$ cat src/rtl/result_streamer.sv
// Streams a 4-byte size header plus the downscaled image bytes read from memory.
// Define RESULT_STREAMER_COUNTERS_EN to append six performance-counter bytes.
module result_streamer #(
    parameter logic [15:0] OUT_BASE = 16'h4000,
    parameter logic [15:0] CNT_BASE = 16'hFFF8
) (
    input  logic        clk,
    input  logic        rst,
    input  logic        start,
    input  logic [15:0] cfg_width,
    input  logic [15:0] cfg_height,
    output logic        busy,
    output logic        done,
    output logic        mem_re,
    output logic [15:0] mem_addr,
    input  logic [7:0]  mem_data_in,
    output logic [7:0]  m_data,
    output logic        m_valid,
    output logic        m_last,
    input  logic        m_ready
);

`ifdef RESULT_STREAMER_COUNTERS_EN
    localparam bit CNT_EN = 1'b1;
    typedef enum logic [3:0] {
        IDLE, HDR, RD_REQ, RD_WAIT, PIX_OUT,
        CNT_REQ, CNT_WAIT, CNT_OUT, FIN
    } state_t;
    logic [2:0] cnt_idx_q;
`else
    localparam bit CNT_EN = 1'b0;
    typedef enum logic [3:0] {
        IDLE, HDR, RD_REQ, RD_WAIT, PIX_OUT, FIN
    } state_t;
`endif

    state_t      state_q;
    logic [15:0] out_w_q, out_h_q, npix_q, pix_idx_q;
    logic [1:0]  hdr_idx_q;

    logic [15:0] w_in_d, h_in_d, npix_in_d;
    logic [7:0]  hdr_nxt_d;
    logic        pix_last_d;
    logic        unused_bits;

    assign w_in_d     = {1'b0, cfg_width[15:1]};
    assign h_in_d     = {1'b0, cfg_height[15:1]};
    assign npix_in_d  = w_in_d * h_in_d;
    assign pix_last_d = (pix_idx_q == npix_q - 16'd1);

`ifdef RESULT_STREAMER_COUNTERS_EN
    assign unused_bits = cfg_width[0] ^ cfg_height[0];
`else
    assign unused_bits = ^{cfg_width[0], cfg_height[0], CNT_BASE};
`endif

    // Header byte that follows the one currently presented.
    always_comb begin
        hdr_nxt_d = out_w_q[7:0];
        case (hdr_idx_q)
            2'd0:    hdr_nxt_d = out_w_q[15:8];
            2'd1:    hdr_nxt_d = out_h_q[7:0];
            2'd2:    hdr_nxt_d = out_h_q[15:8];
            default: hdr_nxt_d = out_w_q[7:0];
        endcase
    end

    always_ff @(posedge clk) begin
        if (rst) begin
            state_q   <= IDLE;
            busy      <= 1'b0;
            done      <= 1'b0;
            mem_re    <= 1'b0;
            mem_addr  <= 16'd0;
            m_data    <= 8'd0;
            m_valid   <= 1'b0;
            m_last    <= 1'b0;
            out_w_q   <= 16'd0;
            out_h_q   <= 16'd0;
            npix_q    <= 16'd0;
            pix_idx_q <= 16'd0;
            hdr_idx_q <= 2'd0;
`ifdef RESULT_STREAMER_COUNTERS_EN
            cnt_idx_q <= 3'd0;
`endif
        end else begin
            mem_re <= 1'b0;
            unique case (state_q)
                IDLE: if (start) begin
                    state_q   <= HDR;
                    busy      <= 1'b1;
                    done      <= 1'b0;
                    out_w_q   <= w_in_d;
                    out_h_q   <= h_in_d;
                    npix_q    <= npix_in_d;
                    pix_idx_q <= 16'd0;
                    hdr_idx_q <= 2'd0;
`ifdef RESULT_STREAMER_COUNTERS_EN
                    cnt_idx_q <= 3'd0;
`endif
                    m_data    <= w_in_d[7:0];
                    m_valid   <= 1'b1;
                    m_last    <= 1'b0;
                end
                HDR: if (m_ready) begin
                    if (hdr_idx_q == 2'd3) begin
                        m_valid <= 1'b0;
                        m_last  <= 1'b0;
                        if (npix_q != 16'd0) begin
                            state_q  <= RD_REQ;
                            mem_re   <= 1'b1;
                            mem_addr <= OUT_BASE;
                        end else begin
`ifdef RESULT_STREAMER_COUNTERS_EN
                            state_q  <= CNT_REQ;
                            mem_re   <= 1'b1;
                            mem_addr <= CNT_BASE;
`else
                            state_q  <= FIN;
`endif
                        end
                    end else begin
                        hdr_idx_q <= hdr_idx_q + 2'd1;
                        m_data    <= hdr_nxt_d;
                        m_last    <= (hdr_idx_q == 2'd2) &&
                                     (npix_q == 16'd0) && !CNT_EN;
                    end
                end
                RD_REQ: state_q <= RD_WAIT;
                RD_WAIT: begin
                    state_q <= PIX_OUT;
                    m_data  <= mem_data_in;
                    m_valid <= 1'b1;
                    m_last  <= pix_last_d && !CNT_EN;
                end
                PIX_OUT: if (m_ready) begin
                    m_valid   <= 1'b0;
                    m_last    <= 1'b0;
                    pix_idx_q <= pix_idx_q + 16'd1;
                    if (!pix_last_d) begin
                        state_q  <= RD_REQ;
                        mem_re   <= 1'b1;
                        mem_addr <= OUT_BASE + pix_idx_q + 16'd1;
                    end else begin
`ifdef RESULT_STREAMER_COUNTERS_EN
                        state_q  <= CNT_REQ;
                        mem_re   <= 1'b1;
                        mem_addr <= CNT_BASE;
`else
                        state_q  <= FIN;
`endif
                    end
                end
`ifdef RESULT_STREAMER_COUNTERS_EN
                CNT_REQ: state_q <= CNT_WAIT;
                CNT_WAIT: begin
                    state_q <= CNT_OUT;
                    m_data  <= mem_data_in;
                    m_valid <= 1'b1;
                    m_last  <= (cnt_idx_q == 3'd5);
                end
                CNT_OUT: if (m_ready) begin
                    m_valid <= 1'b0;
                    m_last  <= 1'b0;
                    if (cnt_idx_q == 3'd5) begin
                        state_q <= FIN;
                    end else begin
                        state_q   <= CNT_REQ;
                        cnt_idx_q <= cnt_idx_q + 3'd1;
                        mem_re    <= 1'b1;
                        mem_addr  <= CNT_BASE + {13'd0, cnt_idx_q} + 16'd1;
                    end
                end
`endif
                FIN: begin
                    state_q <= IDLE;
                    busy    <= 1'b0;
                    done    <= 1'b1;
                end
                default: state_q <= IDLE;
            endcase
        end
    end

endmodule
$ cat config.mk
export PLATFORM = asap7
export DESIGN_NAME = result_streamer
export DESIGN_NICKNAME = d
export VERILOG_FILES = /design/src/rtl/result_streamer.sv
export SDC_FILE = /design/constraint.sdc
export NUM_CORES = 1
export LEC_CHECK = 0
export CELL_PAD_IN_SITES_DETAIL_PLACEMENT = 1
export CELL_PAD_IN_SITES_GLOBAL_PLACEMENT = 2
export CORE_ASPECT_RATIO = 0.5
export CORE_MARGIN = 1
export CORE_UTILIZATION = 30
export CORNER = BC
export CTS_CLUSTER_DIAMETER = 30
export CTS_CLUSTER_SIZE = 40
export DETAILED_ROUTE_END_ITERATION = 16
export DONT_BUFFER_PORTS = 1
export PLACE_DENSITY_LB_ADDON = 0.1
export SYNTH_ARGS = -nofsm -noshare
export SYNTH_HDL_FRONTEND = slang
export SYNTH_SLANG_ARGS = --single-unit
$ cat constraint.sdc
# times in ps, capacitances in fF
create_clock -name clk -period 830 [get_ports clk]
set_input_delay 166 -clock clk [delete_from_list [all_inputs] [get_ports clk]]
set_output_delay 166 -clock clk [all_outputs]
set_load 0.5 [all_outputs]
==> results.py <==
metrics = {
    "final_layout": {
        "fillers": 2452,
        "postLayoutCoreUtil_pct": 31.1,
        "drive_above_1_share_pct": 38.7,
        "antenna_cells": 0,
        "syn_to_final_growth_pct": 1.07,
        "design_area_um2": 135,
        "fin_nets": 1198,
    },
    "min_path": {
        "hp-class": "reg2reg",
    },
    "setup_path": {
        "arrival_ps": 666,
        "critPathBufInv": 3,
        "crit_slowest_cell": "FAx1",
        "cp.required_ps": 860,
        "max_stage_delay_ps": 75,
        "critPathCaptureType": "flip-flop",
        "critical_path.startpoint_type": "input port",
        "path_common_cell": "FAx1",
        "criticalPathCategory": "in2reg",
        "crit_chain": "AND2x2 > FAx1 > INVx1 > FAx1 > INVx1 > FAx1 > XOR2x2 > FAx1 > INVx1 > FAx1 > OA211x2 > OR4x1 > OA211x2 > MAJx2 > MAJx2 > XNOR2x2 > AOI21x1",
        "crit_family": "adder cells",
        "worst-path-max-fanout": 13,
        "r2r_slack_ps": 506,
    },
    "power": {
        "p_switching_mw": 0.684,
        "pwr-share-clk_pct": 8.9,
        "ir_worst_vdd_v": 0.00362,
        "p_seq_share_pct": 19.3,
        "p_per_area_mw_per_mm2": 12300,
        "leakage_nw": 97.1,
        "intPower_mw": 0.973,
        "switching_share_pct": 41.3,
        "total_power_mw": 1.66,
        "comb_power_share_pct": 71.8,
    },
    "placement": {
        "gp_congestion": 0.559,
        "io_buffers": 0,
        "pre_cts_slack_ps": 154,
        "dp_hpwl_mm": 2.40,
        "place_area_um2": 132,
    },
    "route": {
        "m2Wirelength_mm": 1.51,
        "viasPerCell": 7.27,
        "ant_nets": 0,
        "route.vias.total": 8833,
        "top_layer": "M5",
        "wl_m3_mm": 1.51,
        "wl_per_cell_um": 2.70,
        "drc": 0,
        "wl_mm": 3.28,
        "drt_iter0_drc": 152,
        "first_pass_iters": 4,
        "m4RoutedLength_um": 135,
    },
    "yosys": {
        "yosysMostFrequentCell": "INVx1",
        "synth.net_count": 1254,
        "yosysTopAreaCell": "DFFHQNx1",
        "synth.distinct_cells": 41,
        "yosysSeqAreaShare_pct": 20.9,
        "synth.area.top_cells": "DFFHQNx1 21%, FAx1 12%, AND2x2 9.9%",
        "ys_ff_latch": 96,
        "avgSynthCellArea_um2": 0.118,
        "netlist_instances": 1130,
        "async_flop_share_pct": 0,
        "ys.flop_type": "DFFHQNx1",
        "synth_top_area_share_pct": 20.9,
        "synthesis.area_um2": 134,
        "ys_top_cells_by_count": "178 x INVx1, 152 x AND2x2, 96 x DFFHQNx1, 93 x NAND2x1, 84 x OA211x2",
        "ys_warn_count": 1,
    },
    "timing": {
        "fmax_mhz": 1570,
        "period_share_pct": 76.7,
        "worst_slew_pin_slew_ps": 200,
        "rsz0062_at_grt": "false",
        "layout_setup_ws_ps": 194,
        "setup_viol": 0,
        "tns_ps": 0,
        "relSlewSlack_pct": 37.6,
        "slew_violations": 0,
        "finalCriticalPeriod_ps": 636,
        "skew_ps": 3.47,
        "final_hold_viol_count": 0,
    },
    "cts": {
        "numCtsBuffers": 9,
        "cts_setup_buffers": 0,
        "cts-root-buf": "BUFx8",
        "cts-resized-gates": 0,
        "clk_latency_ps": 45,
        "tritoncts": "done",
        "clock_sinks": 96,
        "cts.path.max_buffers": 2,
        "hold_buffers": 0,
        "cts_max_level": 3,
        "clkSlewWorstSetupHoldPaths_ps": 15,
    },
    "run_status": {
        "status": "complete, no violations",
    },
    "die": {
        "die_x_um": 31.8,
        "core_area_um2": 435,
        "ios": 73,
        "start_util_pct": 30.8,
        "fp.dieH_um": 16.9,
        "rows": 54,
        "dieArea_um2": 539,
    },
    "global_routing": {
        "grt_use_total_pct": 7.52,
        "grt_pass1_vias": 8834,
        "grt_pass1_wl_mm": 5.00,
        "overflow": 0,
        "grt_max_degree": 61,
    },
    "job": {
        "drv_cap": 0,
    },
}
[per-layer routing]
layer / global-route usage [%] / vias up
M1: - / 3323
M3: 14.6 / 266
M6: 0 / 0
M7: 0 / -
M5: 1.88 / 0
M4: 1.56 / 75
M2: 18.5 / 5169
[state kept, by name, indices dropped and copies added, names as in the netlist]
register,cells
npix_q,16
out_h_q,15
done,1
m_last,1
m_valid,1
busy,1
pix_idx_q,16
hdr_idx_q,2
out_w_q,15
m_data,8
mem_addr,16
mem_re,1
state_q,3
[path summary, 6_finish.rpt]
| check | from | to | depth (start not counted) |
|---|---|---|---|
| hold reg to reg | mem_addr[1]$_SDFFE_PP0P_ | mem_addr[1]$_SDFFE_PP0P_ | 2 |
| setup reg to reg | npix_q[0]$_SDFFE_PP0P_ | mem_addr[15]$_SDFFE_PP0P_ | 8 |
| hold / removal | mem_addr[1]$_SDFFE_PP0P_ | mem_addr[1]$_SDFFE_PP0P_ | 2 |
| setup / recovery | cfg_width[6] | npix_q[15]$_SDFFE_PP0P_ | 17 |
[power groups by stage]
| stage | sequential (mW) | combinational, mW | clock, mW |
|---|---|---|---|
| 4_1_cts | 0.321 | 1.20 | 0.150 |
| 5_1_grt | 0.324 | 1.25 | 0.155 |
| 2_1_floorplan | 0.305 | 1.11 | 0 |
| 3_3_place_gp | 0.327 | 1.19 | 0 |
| 3_5_place_dp | 0.327 | 1.20 | 0 |
| 6_report | 0.319 | 1.19 | 0.147 |
[worst reg2reg max path, delay by kind of cell (launching register included)]
family	cells	stage delay (ps)
AO/OA/AOI/OAI	2	38
XOR/XNOR	1	28
flip-flops	1	57
AND/OR/NAND/NOR	5	194
[metrics by stage]
step	std cells	hold slack, ps
after detailed placement	1199	42.1
final	1215	42.2
after floorplan	1130	40.9
after global routing	1215	45.0
after global placement	1199	42.0
after CTS	1215	42.7
[cells by family after synthesis]
group | synth area share, %
AND/OR/NAND/NOR | 28.3
XOR/XNOR | 13.5
flip-flops | 20.9
adder cells (fa/ha/maj) | 13.7
buffers and inverters | 9.79
AO/OA/AOI/OAI | 13.9
[layout by cell type (no fill, tap or decap), types with 4 or more instances in the layout]
cell | netlist | layout
AND4x1 | 17 | 17
AND3x1 | 30 | 30
OA211x2 | 84 | 84
NOR2x1 | 37 | 37
NAND2x1 | 93 | 93
OA21x2 | 13 | 13
OR4x1 | 10 | 10
BUFx8 | 0 | 9
OR5x1 | 4 | 4
OR3x1 | 50 | 50
MAJx2 | 15 | 15
XNOR2x2 | 75 | 75
OR2x2 | 13 | 13
AO21x1 | 39 | 39
AND2x2 | 152 | 152
AOI21x1 | 8 | 8
XOR2x2 | 35 | 35
DFFHQNx1 | 96 | 96
INVx1 | 178 | 178
FAx1 | 80 | 80
AO221x1 | 4 | 4
OAI21x1 | 5 | 5
[cell type report]
cell class | instances | area, um^2 | share of cell area (%)
clock buffers | 12 | 2.27 | 1.68
clock inverters | 4 | 0.394 | 0.291
inverters | 178 | 7.79 | 5.76
multi-input cells | 788 | 92.6 | 68.5
flip-flops and latches | 96 | 28.0 | 20.7
well taps | 136 | 3.97 | 2.94
repair buffers | 1 | 0.0875 | 0.0648
Note: power is estimated with default switching activity, not from simulation.
